===== config.mk =====
export PLATFORM = asap7
export DESIGN_NAME = dmem_arbiter_flat
export DESIGN_NICKNAME = d
export VERILOG_FILES = /design/src/rtl/dmem_arbiter_if.sv /design/src/rtl/dmem_arbiter.sv /design/src/flat_wrapper.sv
export SDC_FILE = /design/constraint.sdc
export NUM_CORES = 1
export LEC_CHECK = 0
export BUFFER_PORTS_ARGS = -buffer_cell BUFx2_ASAP7_75t_R
export CORE_MARGIN = 2
export CORE_UTILIZATION = 54
export CORNER = BC
export CTS_CLUSTER_DIAMETER = 50
export DETAILED_ROUTE_END_ITERATION = 12
export PLACE_DENSITY = 0.83
export SLEW_MARGIN = 0
export SYNTH_ARGS = -nofsm -noshare
export SYNTH_HDL_FRONTEND = slang
export SYNTH_SLANG_ARGS = --single-unit

===== constraint.sdc =====
# times in ps, capacitances in fF
create_clock -name clk -period 490 [get_ports clk]
set_clock_uncertainty 5 [all_clocks]
set_input_delay 49 -clock clk [delete_from_list [all_inputs] [get_ports clk]]
set_output_delay 49 -clock clk [all_outputs]
set_load 1 [all_outputs]

===== src/rtl/dmem_arbiter_if.sv =====
// Request/response and memory-side signal bundle for dmem_arbiter.
// The slave modport is the arbiter's view; master is the requester/memory side.
interface dmem_arbiter_if #(
  parameter int NREQ = 3,
  parameter int AW   = 8,
  parameter int DW   = 8
);
  logic [NREQ-1:0]    req_valid;
  logic [NREQ-1:0]    req_we;
  logic [NREQ-1:0]    req_lock;
  logic [NREQ*AW-1:0] req_addr;
  logic [NREQ*DW-1:0] req_wdata;
  logic [NREQ-1:0]    req_ready;
  logic [NREQ-1:0]    rsp_valid;
  logic [DW-1:0]      rsp_rdata;
  logic               mem_en;
  logic               mem_we;
  logic [AW-1:0]      mem_addr;
  logic [DW-1:0]      mem_wdata;
  logic [DW-1:0]      mem_rdata;

  modport slave (
    input  req_valid, req_we, req_lock, req_addr, req_wdata, mem_rdata,
    output req_ready, rsp_valid, rsp_rdata, mem_en, mem_we, mem_addr, mem_wdata
  );

  modport master (
    output req_valid, req_we, req_lock, req_addr, req_wdata, mem_rdata,
    input  req_ready, rsp_valid, rsp_rdata, mem_en, mem_we, mem_addr, mem_wdata
  );
endinterface


===== src/rtl/dmem_arbiter.sv =====
// Round-robin arbiter sharing one single-port data memory between NREQ requesters,
// with bounded lock for RMW sequences. Define DMEM_ARB_CPU_PRIO_EN to give requester 0 priority.
module dmem_arbiter #(
  parameter int NREQ     = 3,
  parameter int AW       = 8,
  parameter int DW       = 8,
  parameter int MAX_LOCK = 4
) (
  input  logic           clk,
  input  logic           rst_n,
  dmem_arbiter_if.slave  bus
);
  localparam int IW = (NREQ > 1) ? $clog2(NREQ) : 1;

  typedef enum logic {ARB, LOCKED} state_t;

  state_t          state_q, state_d;
  logic [IW-1:0]   rr_q, rr_d;
  logic [IW-1:0]   owner_q, owner_d;
  logic [3:0]      lock_cnt_q, lock_cnt_d;
  logic [IW:0]     pick;
  logic [IW-1:0]   gnt_idx;
  logic            hs;
  logic [NREQ-1:0] ready;

  logic            mem_en_q, mem_we_q;
  logic [AW-1:0]   mem_addr_q;
  logic [DW-1:0]   mem_wdata_q;
  logic            tag_vld_p1, tag_vld_p2;
  logic [IW-1:0]   tag_idx_p1, tag_idx_p2;
  logic [NREQ-1:0] rsp_valid_q;
  logic [DW-1:0]   rsp_rdata_q;

  function automatic logic [IW-1:0] wrap_inc(input logic [IW-1:0] i);
    return (int'(i) == NREQ - 1) ? '0 : i + 1'b1;
  endfunction

  // Returns {found, index}: first set bit of v searching upward from ptr, wrapping.
  function automatic logic [IW:0] rr_pick(input logic [NREQ-1:0] v, input logic [IW-1:0] ptr);
    logic [IW:0] r;
    int          c;
    r = '0;
    for (int k = NREQ - 1; k >= 0; k--) begin
      c = (int'(ptr) + k) % NREQ;
      if (v[c]) r = {1'b1, c[IW-1:0]};
    end
    return r;
  endfunction

  always_comb begin
    pick  = '0;
    ready = '0;
    if (state_q == LOCKED) begin
      pick = {bus.req_valid[owner_q], owner_q};
    end else begin
`ifdef DMEM_ARB_CPU_PRIO_EN
      if (bus.req_valid[0]) pick = {1'b1, {IW{1'b0}}};
      else pick = rr_pick(bus.req_valid & {{(NREQ-1){1'b1}}, 1'b0}, rr_q);
`else
      pick = rr_pick(bus.req_valid, rr_q);
`endif
    end
    if (pick[IW] && rst_n) ready[pick[IW-1:0]] = 1'b1;
  end

  assign gnt_idx = pick[IW-1:0];
  assign hs      = pick[IW] & rst_n;

  always_comb begin
    state_d    = state_q;
    rr_d       = rr_q;
    owner_d    = owner_q;
    lock_cnt_d = lock_cnt_q;
    if (hs) begin
      if (state_q == ARB) begin
`ifdef DMEM_ARB_CPU_PRIO_EN
        if (gnt_idx != '0) rr_d = wrap_inc(gnt_idx);
`else
        rr_d = wrap_inc(gnt_idx);
`endif
        if (bus.req_lock[gnt_idx] && MAX_LOCK > 1) begin
          state_d    = LOCKED;
          owner_d    = gnt_idx;
          lock_cnt_d = 4'd1;
        end
      // lock_cnt_q grants already done; this handshake is grant lock_cnt_q+1
      end else if (bus.req_lock[owner_q] && (int'(lock_cnt_q) + 1) < MAX_LOCK) begin
        lock_cnt_d = lock_cnt_q + 4'd1;
      end else begin
        state_d    = ARB;
        rr_d       = wrap_inc(owner_q);
        lock_cnt_d = '0;
      end
    end
  end

  always_ff @(posedge clk or negedge rst_n) begin
    if (!rst_n) begin
      state_q     <= ARB;
      rr_q        <= '0;
      owner_q     <= '0;
      lock_cnt_q  <= '0;
      mem_en_q    <= 1'b0;
      mem_we_q    <= 1'b0;
      mem_addr_q  <= '0;
      mem_wdata_q <= '0;
      tag_vld_p1  <= 1'b0;
      tag_idx_p1  <= '0;
      tag_vld_p2  <= 1'b0;
      tag_idx_p2  <= '0;
      rsp_valid_q <= '0;
      rsp_rdata_q <= '0;
    end else begin
      state_q    <= state_d;
      rr_q       <= rr_d;
      owner_q    <= owner_d;
      lock_cnt_q <= lock_cnt_d;
      // p1: memory command issued, tag captured
      mem_en_q   <= hs;
      mem_we_q   <= hs & bus.req_we[gnt_idx];
      if (hs) begin
        mem_addr_q  <= bus.req_addr[gnt_idx*AW +: AW];
        mem_wdata_q <= bus.req_wdata[gnt_idx*DW +: DW];
      end
      tag_vld_p1 <= hs & ~bus.req_we[gnt_idx];
      tag_idx_p1 <= gnt_idx;
      // p2: memory sampling the command
      tag_vld_p2 <= tag_vld_p1;
      tag_idx_p2 <= tag_idx_p1;
      // response: read data returned to originator
      rsp_valid_q <= '0;
      if (tag_vld_p2) begin
        rsp_valid_q[tag_idx_p2] <= 1'b1;
        rsp_rdata_q             <= bus.mem_rdata;
      end
    end
  end

  assign bus.req_ready = ready;
  assign bus.mem_en    = mem_en_q;
  assign bus.mem_we    = mem_we_q;
  assign bus.mem_addr  = mem_addr_q;
  assign bus.mem_wdata = mem_wdata_q;
  assign bus.rsp_valid = rsp_valid_q;
  assign bus.rsp_rdata = rsp_rdata_q;
endmodule


===== src/flat_wrapper.sv =====
// flat-port wrapper written by rule: the top's interface ports become plain ports
module dmem_arbiter_flat 
#(
  parameter int NREQ     = 3,
  parameter int AW       = 8,
  parameter int DW       = 8,
  parameter int MAX_LOCK = 4
)
  (clk, rst_n, bus_req_valid, bus_req_we, bus_req_lock, bus_req_addr, bus_req_wdata, bus_mem_rdata, bus_req_ready, bus_rsp_valid, bus_rsp_rdata, bus_mem_en, bus_mem_we, bus_mem_addr, bus_mem_wdata);
  dmem_arbiter_if #(.NREQ(NREQ), .AW(AW), .DW(DW)) bus_i ();
  input  logic clk;
  input  logic rst_n;
  input wire logic [$bits(bus_i.req_valid)-1:0] bus_req_valid;
  input wire logic [$bits(bus_i.req_we)-1:0] bus_req_we;
  input wire logic [$bits(bus_i.req_lock)-1:0] bus_req_lock;
  input wire logic [$bits(bus_i.req_addr)-1:0] bus_req_addr;
  input wire logic [$bits(bus_i.req_wdata)-1:0] bus_req_wdata;
  input wire logic [$bits(bus_i.mem_rdata)-1:0] bus_mem_rdata;
  output wire logic [$bits(bus_i.req_ready)-1:0] bus_req_ready;
  output wire logic [$bits(bus_i.rsp_valid)-1:0] bus_rsp_valid;
  output wire logic [$bits(bus_i.rsp_rdata)-1:0] bus_rsp_rdata;
  output wire logic [$bits(bus_i.mem_en)-1:0] bus_mem_en;
  output wire logic [$bits(bus_i.mem_we)-1:0] bus_mem_we;
  output wire logic [$bits(bus_i.mem_addr)-1:0] bus_mem_addr;
  output wire logic [$bits(bus_i.mem_wdata)-1:0] bus_mem_wdata;
  assign bus_i.req_valid = bus_req_valid;
  assign bus_i.req_we = bus_req_we;
  assign bus_i.req_lock = bus_req_lock;
  assign bus_i.req_addr = bus_req_addr;
  assign bus_i.req_wdata = bus_req_wdata;
  assign bus_i.mem_rdata = bus_mem_rdata;
  assign bus_req_ready = bus_i.req_ready;
  assign bus_rsp_valid = bus_i.rsp_valid;
  assign bus_rsp_rdata = bus_i.rsp_rdata;
  assign bus_mem_en = bus_i.mem_en;
  assign bus_mem_we = bus_i.mem_we;
  assign bus_mem_addr = bus_i.mem_addr;
  assign bus_mem_wdata = bus_i.mem_wdata;
  dmem_arbiter #(.NREQ(NREQ), .AW(AW), .DW(DW), .MAX_LOCK(MAX_LOCK)) u_core (.clk(clk), .rst_n(rst_n), .bus(bus_i));
endmodule

Word level (Yosys, flattened, before mapping)
Index checks and enable logic that the tools add are counted.
W data, S select, Z words.
{"block": "op_classes", "add_sub_neg": 6, "div_mod_pow": 3, "magnitude_cmp": 9, "eq_ne": 3, "shifts": 2, "n_mux": 37, "bitwise_logic": 5, "reduce_logical": 8}
{"operator": "$lt A32 B4 Y1 const B", "n": 4}
{"operator": "$mod A32 B3 Y32 const B", "n": 2}
{"operator": "$shiftx A24 B6 Y8", "n": 2}
{"operator": "$mod A3 B3 Y32 const B", "n": 1}
{"operator": "$mux W3", "n": 6}
{"operator": "$mux W1", "n": 15}
{"operator": "$bmux W1 S2", "n": 7}
{"operator": "$mux W4", "n": 3}
{"operator": "$lt A2 B3 Y1 const B", "n": 3}
{"operator": "$mux W2", "n": 4}
{"operator": "$add A4 B1 Y5 const B", "n": 1}
{"operator": "$add A2 B1 Y2 const B", "n": 2}
{"operator": "$add A4 B1 Y4 const B", "n": 1}
{"operator": "$demux W1 S2", "n": 2}
{"operator": "$eq A2 B2 Y1 const B", "n": 2}
{"operator": "$ge A2 B1 Y1 const B", "n": 2}
{"operator": "$logic_and A1 B1 Y1", "n": 4}
{"operator": "$reduce_and A2 Y1", "n": 2}
{"operator": "$add A2 B1 Y3 const B", "n": 1}
{"operator": "$add A2 B2 Y3 const B", "n": 1}
{"operator": "$and A1 B1 Y1", "n": 3}
{"operator": "$reduce_and A3 Y1", "n": 1}
{"operator": "$ne A2 B2 Y1 const B", "n": 1}
{"operator": "$not A1 Y1", "n": 2}
{"operator": "$reduce_bool A2 Y1", "n": 1}
{"block": "word_totals", "ff_bits": 44, "output_inout_bits": 32, "wordCells": 87}

Depth between registers and ports, before layout
Gate-level depths: netlist (run 1).
{"block": "logic_depth", "depth_word": 14, "depth_mapped": 9, "mapped_depth_nobuf": 7}

Worst setup path before layout (run 1)
Ideal clock, no wire load.
{"block": "synth_timing", "kind": "register -> output", "from": "reg u_core.state_q", "to": "out bus_req_ready[0]", "t_arrival_ps": 196.0, "setup_slack_ps": 240.0, "stages_incl_launch_ff": 9, "n_path_buf": 2, "cell_sequence": "DFFASRHQNx1 > BUFx6f > INVx2 > OR4x1 > AND2x2 > NAND2x1 > INVx1 > BUFx2 > AND2x2"}
{"block": "synth_between", "elab_chain_len": 6}
{"item": "start, declared", "line": "dmem_arbiter.sv:17", "source": "state_t state_q, state_d;"}
{"item": "start signal, assigned", "line": "dmem_arbiter.sv:114", "source": "state_q <= state_d;"}
{"item": "$mux W3 *", "line": "dmem_arbiter.sv:53", "source": "if (state_q == LOCKED) begin"}
{"item": "$lt A2 B3 Y1 (not written as such) / $ge A2 B1 Y1 (equally long branches)", "line": "dmem_arbiter.sv:63", "source": "if (pick[IW] && rst_n) ready[pick[IW-1:0]] = 1'b1;"}
{"item": "$logic_and A1 B1 Y1 (not written as such)", "line": "dmem_arbiter.sv:63"}
{"item": "$mux W1 (not written as such)", "line": "dmem_arbiter.sv:63"}
{"item": "$demux W1 S2", "line": "dmem_arbiter.sv:63"}
{"item": "$mux W3 *", "line": "dmem_arbiter.sv:63"}
{"item": "end, declared", "line": "flat_wrapper.sv:19", "source": "output wire logic [$bits(bus_i.req_ready)-1:0] bus_req_ready;"}
Every way passes the cells marked *; elsewhere a longest branch is shown, timed or not.

Worst setup path after layout (run 1)
{"block": "layout_timing", "from": "reg u_core.state_q", "to": "out bus_req_ready[2]"}
The elaborated chain is that of the path after synthesis.

==> results of run 1 <==
-- power groups by stage --
stage	clock network [mW]	registers (mW)	logic (mW)
after detailed placement	0	0.250	0.398
after global placement	0	0.249	0.395
after CTS	0.0628	0.246	0.399
final	0.0625	0.245	0.397
after floorplan	0	0.241	0.326
after global routing	0.0670	0.249	0.416
-- final cells by class --
type	instances	area [um2]
sequential	42	15.9
fill	324	15.1
multi-input combinational	125	13.6
timing repair buffer	99	7.23
inverter	46	2.08
tie	42	1.84
tap	56	1.63
clock buffer	6	0.437
clock inverter	2	0.160
-- cell usage after synthesis (all sizes together) --
master,number,area share (%)
AOI21,4,1.4
AOI211,2,1.1
INV,46,6.4
AND3,9,2.4
AND4,1,0.31
DFFASRHQN,42,49
TIEHI,1,0.13
BUF,10,2.9
AOI221,1,0.63
AND2,21,5.8
OA21,6,1.9
AOI22,1,0.45
OR4,2,0.63
AO31,1,0.72
AO21,27,7.2
OR3,1,0.27
AO221,5,2.2
AO32,5,1.8
OA211,4,1.4
OA22,6,2.7
AO22,13,5.2
NAND2,5,1.3
OAI21,2,0.72
NOR2,5,1.3
NOR3,1,0.49
AO222,3,1.6
-- layer usage --
metal | vias to the layer above | track usage (%)
M7 | - | 0
M6 | 0 | 0
M5 | 0 | 4.24
M4 | 60 | 3.89
M3 | 213 | 13.0
M2 | 1355 | 12.8
M1 | 1001 | -
-- state kept, by name (all words and copies together), names as in the netlist --
signal                flops
u_core.bus.mem_en         1
u_core.tag_vld_p2         1
u_core.bus.rsp_valid      3
u_core.tag_vld_p1         1
u_core.state_q            1
u_core.bus.mem_we         1
u_core.bus.rsp_rdata      8
u_core.bus.mem_wdata      8
u_core.rr_q               2
u_core.owner_q            2
u_core.lock_cnt_q         2
u_core.bus.mem_addr       8
u_core.tag_idx_p1         2
u_core.tag_idx_p2         2
-- cell families (layout without fill, tap and decap cells) --
kind of cell / count (synthesis) / count (layout) / share of synthesized area (%)
AO/OA/AOI/OAI: 80 / 80 / 29.1
buffers and inverters: 56 / 153 / 9.26
AND/OR/NAND/NOR: 45 / 45 / 12.6
flip-flops: 42 / 42 / 48.9
other: 1 / 42 / 0.134
-- through the flow --
stage	total power [mW]	setup WS, ps	utilization (%)
after floorplan	0.567	240	-
after global placement	0.643	126	73.0
after detailed placement	0.648	122	73.0
after CTS	0.707	74.8	74.0
after global routing	0.732	58.8	74.0
final	0.705	71.9	74.0
-- final timing paths --
path | from | end | cells after the start
setup / recovery | u_core.state_q$_DFFE_PN0P_ | bus_req_ready[2] | 7
hold / removal | bus_mem_rdata[2] | u_core.bus.rsp_rdata[2]$_DFFE_PN0P_ | 2
setup reg to reg | u_core.state_q$_DFFE_PN0P_ | u_core.bus.mem_wdata[2]$_DFFE_PN0P_ | 7
hold reg to reg | u_core.tag_vld_p1$_DFF_PN0_ | u_core.tag_vld_p2$_DFF_PN0_ | 1
max in group asynchronous | rst_n | u_core.bus.rsp_rdata[3]$_DFFE_PN0P_ | 2
min in group asynchronous | rst_n | u_core.owner_q[1]$_DFFE_PN0P_ | 2
-- worst register-to-register path, stage delays in order, from the launching register on --
cell,delay [ps]
DFFASRHQNx1,73
INVx2,25
OR4x1,34
AND2x2,26
NAND2x1,52
INVx1,61
AND2x2,36
AO221x1,22
==> results.yml, run 1 <==
status:
  status: "completed"
power_and_ir_drop:
  switching_share_pct: 39.1
  pwr-share-seq_pct: 34.8
  p_int_uw: 429
  total_leakage_power_nw: 18.5
  ir_worst_vdd_mv: 3.72
  combPwrFrac_pct: 56.3
  clkPwrFrac_pct: 8.9
  p_switching_uw: 275
  power.density_nw_per_um2: 16400
worst_setup_path:
  crit_required_ps: 436
  cpMostUsedCell: "AND2x2"
  cp_max_fo: 20
  cp_top_family: "simple AND/OR/NAND/NOR gates"
  cp-end-kind: "output port"
  slowest_stage: "DFFASRHQNx1"
  worstPathCellList: "INVx2 -> OR4x1 -> AND2x2 -> NAND2x1 -> INVx1 -> AND2x2 -> BUFx2"
  rrSetupSlack_ps: 152
  crit_type: "flop to output port"
  critPathMaxStageDelay_ps: 73
  cp.arrival_ps: 364
  worst-path-buf-inv: 3
  start_kind: "flop"
timing:
  slew_headroom_pct: 68.3
  setup_violations: 0
  slew_violations: 0
  max_slew.worst_pin.slew_ps: 101
  finalSetupTns_ps: 0
  hold_viol: 0
  whs_ps: 13.4
  post-route-period-util_pct: 85.3
  finalCriticalPeriod_ps: 418
  fmax_ghz: 2.39
  rsz0062_at_grt: "false"
placed_design:
  portBuffers: 98
  dp_hpwl_um: 661
  placed_cell_area_um2: 42.3
  place_congestion: 0.540
  dpl.cell_count: 410
global_route:
  grt_pass1_vias: 2422
  grt_max_degree: 45
  grt_pass1_wl_um: 1220
  grt-ovfl-total: 0
  grt_use_total_pct: 6.84
yosys:
  ys_seq_elements: 42
  synth_area_um2: 32.6
  yosysUniqueCellTypes: 31
  synth-seq-area-share_pct: 48.9
  ys_warn_count: 1
  syn_inst: 224
  syn_area_per_cell_um2: 0.145
route:
  vias: 2629
  firstDrtPassIters: 4
  drtIter0Drc: 51
  wl_m2_um: 245
  drc: 0
  ant_nets: 0
  drt-vias-per-instance: 6.29
  routed-wl-m3_um: 346
  wl_m4_um: 110
  top_layer: "M5"
  routed_wl_um: 793
  wire_per_inst_um: 1.90
clock_tree:
  cts_root_buffer: "BUFx2"
  cts_sinks: 42
  cts_max_level: 2
  clock_path_buffers: 2
  cts_setup_buffers: 0
  hold_buffers: 0
  cts_tree: "built"
  cts_resized: 0
  clk_pin_slew_ps: 30
  insertion_delay_ps: 40
  cts_buffers: 5
finish:
  stdcell_count: 418
  final_area_um2: 42.9
  diodes: 0
  layout_common_cells: "BUFx2, INVx1, DFFASRHQNx1, TIEHIx1, AO21x1"
  final_common_cell: "BUFx2"
  drive_gt1_share_pct: 41.7
  area_growth_pct: 31.7
  final_net_count: 428
die:
  initial_utilization_pct: 56.2
  die_height_um: 11.8
  core_area_um2: 58.0
  dieArea_um2: 138
  chipWidth_um: 11.8
  io-pin-count: 99
  core.rowCount: 28
run:
  maxCapViolCount: 0
min_path:
  hp-class: "primary input to flop"
(Power assumes the default switching activity.)
==> inputs of run 2 (changes only) <==
- REMOVE_ABC_BUFFERS: default -> 1
==> run 2 against run 1 <==
Against the previous run:
- sequential cell count did not move
- highest routed layer unchanged
- critical endpoint unchanged
- design area barely moved
- largest cell class unchanged
- combinational power barely moved
- die area did not move
- non-clock buffer count did not move
- largest power group unchanged
- via count fell by 0.61%
- total power rose by 0.20%
- worst setup slack got worse by 4.0 ps
==> results.yml, run 2 (synthesis gave the netlist of run 1 again) <==
status:
  status: "completed"
worst_setup_path:
  start_kind: "flop"
  critPathLaunch: "u_core.state_q$_DFFE_PN0P_"
  cp.arrival_ps: 368
  crit_type: "flop to output port"
  regToRegStartpoint: "u_core.state_q$_DFFE_PN0P_"
  r2r_end: "u_core.bus.mem_wdata[3]$_DFFE_PN0P_"
  reg2regPathDepth: 7
  cp_max_fo: 20
  endpoint: "bus_req_ready[2]"
  rrSetupSlack_ps: 147
  cp-end-kind: "output port"
  crit_required_ps: 436
die:
  core_area_um2: 58.0
  core.rowCount: 28
  io-pin-count: 99
  initial_utilization_pct: 56.2
  dieArea_um2: 138
  die_height_um: 11.8
  chipWidth_um: 11.8
power_and_ir_drop:
  power.density_nw_per_um2: 16500
  power_uw: 706
  ir_worst_vdd_mv: 4.28
  total_leakage_power_nw: 18.6
placed_design:
  portBuffers: 98
  placed_cell_area_um2: 42.3
  dp_hpwl_um: 661
  place_congestion: 0.536
global_route:
  grt-ovfl-total: 0
  grt_max_degree: 46
  grt_pass1_vias: 2389
  grt_use_total_pct: 6.71
  grt_pass1_wl_um: 1200
route:
  drc: 0
  firstDrtPassIters: 4
  vias: 2613
  wire_per_inst_um: 1.92
  drtIter0Drc: 64
  routed_wl_um: 799
  ant_nets: 0
  drt-vias-per-instance: 6.27
clock_tree:
  cts_sinks: 42
  cts_max_level: 2
  cts_setup_buffers: 0
  clock_path_buffers: 2
  insertion_delay_ps: 40
  cts_root_buffer: "BUFx2"
  cts_resized: 0
  clk_pin_slew_ps: 28
  cts_tree: "built"
  cts_buffers: 5
  hold_buffers: 0
min_path:
  hp-class: "primary input to flop"
  holdPathStages: 2
run:
  maxCapViolCount: 0
finish:
  final_net_count: 428
  final_area_um2: 42.9
  diodes: 0
  drive_gt1_share_pct: 41.6
  layout_common_cells: "BUFx2, INVx1, DFFASRHQNx1, TIEHIx1, AO21x1"
  final_common_cell: "BUFx2"
  area_growth_pct: 31.7
timing:
  finalCriticalPeriod_ps: 422
  fmax_ghz: 2.37
  hold_viol: 0
  slew_violations: 0
  setup_violations: 0
  finalSetupTns_ps: 0
  slew_headroom_pct: 63.9
  rsz0062_at_grt: "false"
  max_slew.worst_pin.slew_ps: 116
  post-route-period-util_pct: 86.1
run 2: cell types whose count changed in the layout (fill, tap and decap cells not counted), sizes merged:
cell,before,now
INV,48,47
run 2: how the worst min path moves through the flow:
stage                                   start                             endpoint
2_1_floorplan  u_core.tag_idx_p1[0]$_DFF_PN0_       u_core.tag_idx_p2[0]$_DFF_PN0_
3_3_place_gp      u_core.tag_vld_p1$_DFF_PN0_          u_core.tag_vld_p2$_DFF_PN0_
3_5_place_dp      u_core.tag_vld_p1$_DFF_PN0_          u_core.tag_vld_p2$_DFF_PN0_
4_1_cts                      bus_mem_rdata[3]  u_core.bus.rsp_rdata[3]$_DFFE_PN0P_
5_1_grt                      bus_mem_rdata[7]  u_core.bus.rsp_rdata[7]$_DFFE_PN0P_
6_report                     bus_mem_rdata[3]  u_core.bus.rsp_rdata[3]$_DFFE_PN0P_
run 2: worst max-delay path, cell delays in order (launching register included):
cell	delay, ps
DFFASRHQNx1	72
INVx2	24
OR4x1	34
AND2x2	26
NAND2x1	53
INVx1	60
AND2x2	36
BUFx2	16
run 2: layer usage:
metal / vias up / GRT usage (%) / wire length, um / part of all wire (%)
M6: 0 / 0 / 0 / 0
M7: - / 0 / 0 / 0
M3: 223 / 11.8 / 328 / 41
M5: 0 / 2.84 / 63 / 7.9
M2: 1346 / 13.9 / 278 / 35
M4: 44 / 4.88 / 130 / 16
M1: 1000 / - / - / -
run 2: cell type report:
| class | count | area (um2) |
|---|---|---|
| timing repair buffer | 99 | 7.23 |
| fill | 311 | 15.0 |
| clock buffer | 6 | 0.539 |
| sequential | 42 | 15.9 |
| inverter | 46 | 2.08 |
| multi-input combinational | 125 | 13.6 |
| tap | 56 | 1.63 |
| clock inverter | 1 | 0.0729 |
| tie | 42 | 1.84 |
run 2: report_power, final:
part	internal, mW	switching (mW)	total [mW]
registers	0.210	0.0350	0.245
clock network	0.0242	0.0399	0.0641
logic	0.200	0.197	0.397
run 2: stage by stage:
step           utilization [%]  hold slack [ps]  setup slack, ps  instances
6_report                  74.0             14.9             68.0        417
2_1_floorplan                -             25.8              171        255
4_1_cts                   74.0             14.1             73.4        417
3_3_place_gp              73.0             26.1              124        410
5_1_grt                   74.0             11.7             54.8        417
3_5_place_dp              73.0             26.2              120        410
==> inputs of run 3 (changes only) <==
- PLACE_DENSITY: 0.83 -> 0.87
==> run 3 against run 2 <==
Against the previous run:
- combinational power hardly changed
- routed wire length stayed put
- worst setup slack better by 0.37 ps
- total power is 2.8% higher
- fmax hardly changed
- sequential share of layout area is 0.25 points lower
- sequential power hardly changed
- die area stayed put
- cell count is 0.24% higher
- global-route usage is 0.26 points higher
==> results.yml, run 3 (synthesis gave the netlist of run 1 again) <==
status:
  status: "completed"
finish:
  layout_common_cells: "BUFx2, INVx1, DFFASRHQNx1, TIEHIx1, AO21x1"
  final_net_count: 428
  multi_input_area_um2: 13.6
  n_fill_cell: 299
  area_growth_pct: 32.6
  final_util_pct: 74.5
  drive_gt1_share_pct: 41.7
  final_area_um2: 43.2
  seq_area_um2: 15.9
  diodes: 0
  final_common_cell: "BUFx2"
clock_tree:
  cts_setup_buffers: 0
  insertion_delay_ps: 40
  cts_max_level: 2
  hold_buffers: 0
  cts_sinks: 42
  cts_resized: 0
  clock_path_buffers: 2
  clk_pin_slew_ps: 29
  cts_buffers: 5
  cts_root_buffer: "BUFx2"
  cts_tree: "built"
timing:
  finalWorstSetupSlack_ps: 68.3
  finalCriticalPeriod_ps: 422
  fmax_ghz: 2.37
  setup_violations: 0
  whs_ps: 14.2
  finalSetupTns_ps: 0
  rsz0062_at_grt: "false"
  slew_headroom_pct: 62.2
  post-route-period-util_pct: 86.1
  max_slew.worst_pin.slew_ps: 121
  slew_violations: 0
  hold_viol: 0
min_path:
  hold_start: "bus_mem_rdata[6]"
  hold_end: "u_core.bus.rsp_rdata[6]$_DFFE_PN0P_"
  holdPathStages: 2
  hp-class: "primary input to flop"
power_and_ir_drop:
  power.density_nw_per_um2: 16800
  total_leakage_power_nw: 18.9
  ir_worst_vdd_mv: 3.86
worst_setup_path:
  worstPathCellList: "INVx2 -> OR4x1 -> AND2x2 -> NAND2x1 -> INVx1 -> AND2x2 -> BUFx2"
  regToRegStartpoint: "u_core.state_q$_DFFE_PN0P_"
  crit_type: "flop to output port"
  rrSetupSlack_ps: 147
  cp_max_fo: 20
  r2r_end: "u_core.bus.mem_addr[6]$_DFFE_PN0P_"
  cp.arrival_ps: 368
  reg2regPathDepth: 7
  crit_required_ps: 436
  cpMostUsedCell: "AND2x2"
  cp-end-kind: "output port"
  slowest_stage: "DFFASRHQNx1"
  start_kind: "flop"
  critPathMaxStageDelay_ps: 73
global_route:
  grt_pass1_vias: 2475
  grt-ovfl-total: 0
  grt_pass1_wl_um: 1240
  grt_max_degree: 45
  grt_use_total_pct: 6.97
placed_design:
  placed_cell_area_um2: 42.3
  place_congestion: 0.534
  portBuffers: 98
  dp_slack_ps: 121
  dp_hpwl_um: 669
die:
  core_area_um2: 58.0
  die_height_um: 11.8
  dieArea_um2: 138
  core.rowCount: 28
  initial_utilization_pct: 56.2
  io-pin-count: 99
  chipWidth_um: 11.8
route:
  firstDrtPassIters: 4
  routed_wl_um: 799
  ant_nets: 0
  wire_per_inst_um: 1.91
  vias: 2641
  drtIter0Drc: 70
  drt-vias-per-instance: 6.32
  drc: 0
run:
  maxCapViolCount: 0
-- run 3: changes by cell type in the layout (fill, tap and decap cells not counted), sizes merged --
cell and change:
BUF +1
-- run 3: layer usage --
layer | GRT usage [%] | wire (um) | share of wire (%) | vias up
M3 | 12.4 | 330 | 41 | 211
M5 | 3.07 | 65 | 8.1 | 0
M4 | 5.43 | 132 | 17 | 45
M6 | 0 | 0 | 0 | 0
M7 | 0 | 0 | 0 | -
M2 | 13.7 | 271 | 34 | 1384
M1 | - | - | - | 1001
-- run 3: worst max path at each step --
stage                               start               end  slack [ps]  depth (start not counted)
2_1_floorplan  u_core.state_q$_DFFE_PN0P_  bus_req_ready[2]         171                          6
5_1_grt        u_core.state_q$_DFFE_PN0P_  bus_req_ready[2]          53                          7
4_1_cts        u_core.state_q$_DFFE_PN0P_  bus_req_ready[2]          73                          7
6_report       u_core.state_q$_DFFE_PN0P_  bus_req_ready[2]          68                          7
3_3_place_gp   u_core.state_q$_DFFE_PN0P_  bus_req_ready[2]         127                          7
3_5_place_dp   u_core.state_q$_DFFE_PN0P_  bus_req_ready[2]         121                          7
-- run 3: power by group --
part | switching, mW | internal (mW) | total, mW
Sequential | 0.0353 | 0.210 | 0.246
Clock | 0.0422 | 0.0426 | 0.0849
Combinational | 0.196 | 0.200 | 0.396
-- run 3: through the flow --
stage               total power, mW  cells
finish                        0.726    418
global route                  0.754    418
CTS                           0.728    418
detailed placement            0.645    410
global placement              0.641    410
floorplan                     0.544    255
-- run 3: cell type report --
type	instances	share of cell area, %
Clock buffer	7	1.92
Clock inverter	1	0.169
Inverter	46	4.82
Multi-Input combinational cell	125	31.5
Sequential cell	42	36.8
Tap cell	56	3.78
Tie cell	42	4.25
Timing Repair Buffer	99	16.7
-- run 3: critical path, delay by kind of cell (launching register included) --
family / cells / cell delay [ps]
and+or+nand+nor: 4 / 148
buffers and inverters: 3 / 100
DFF: 1 / 73
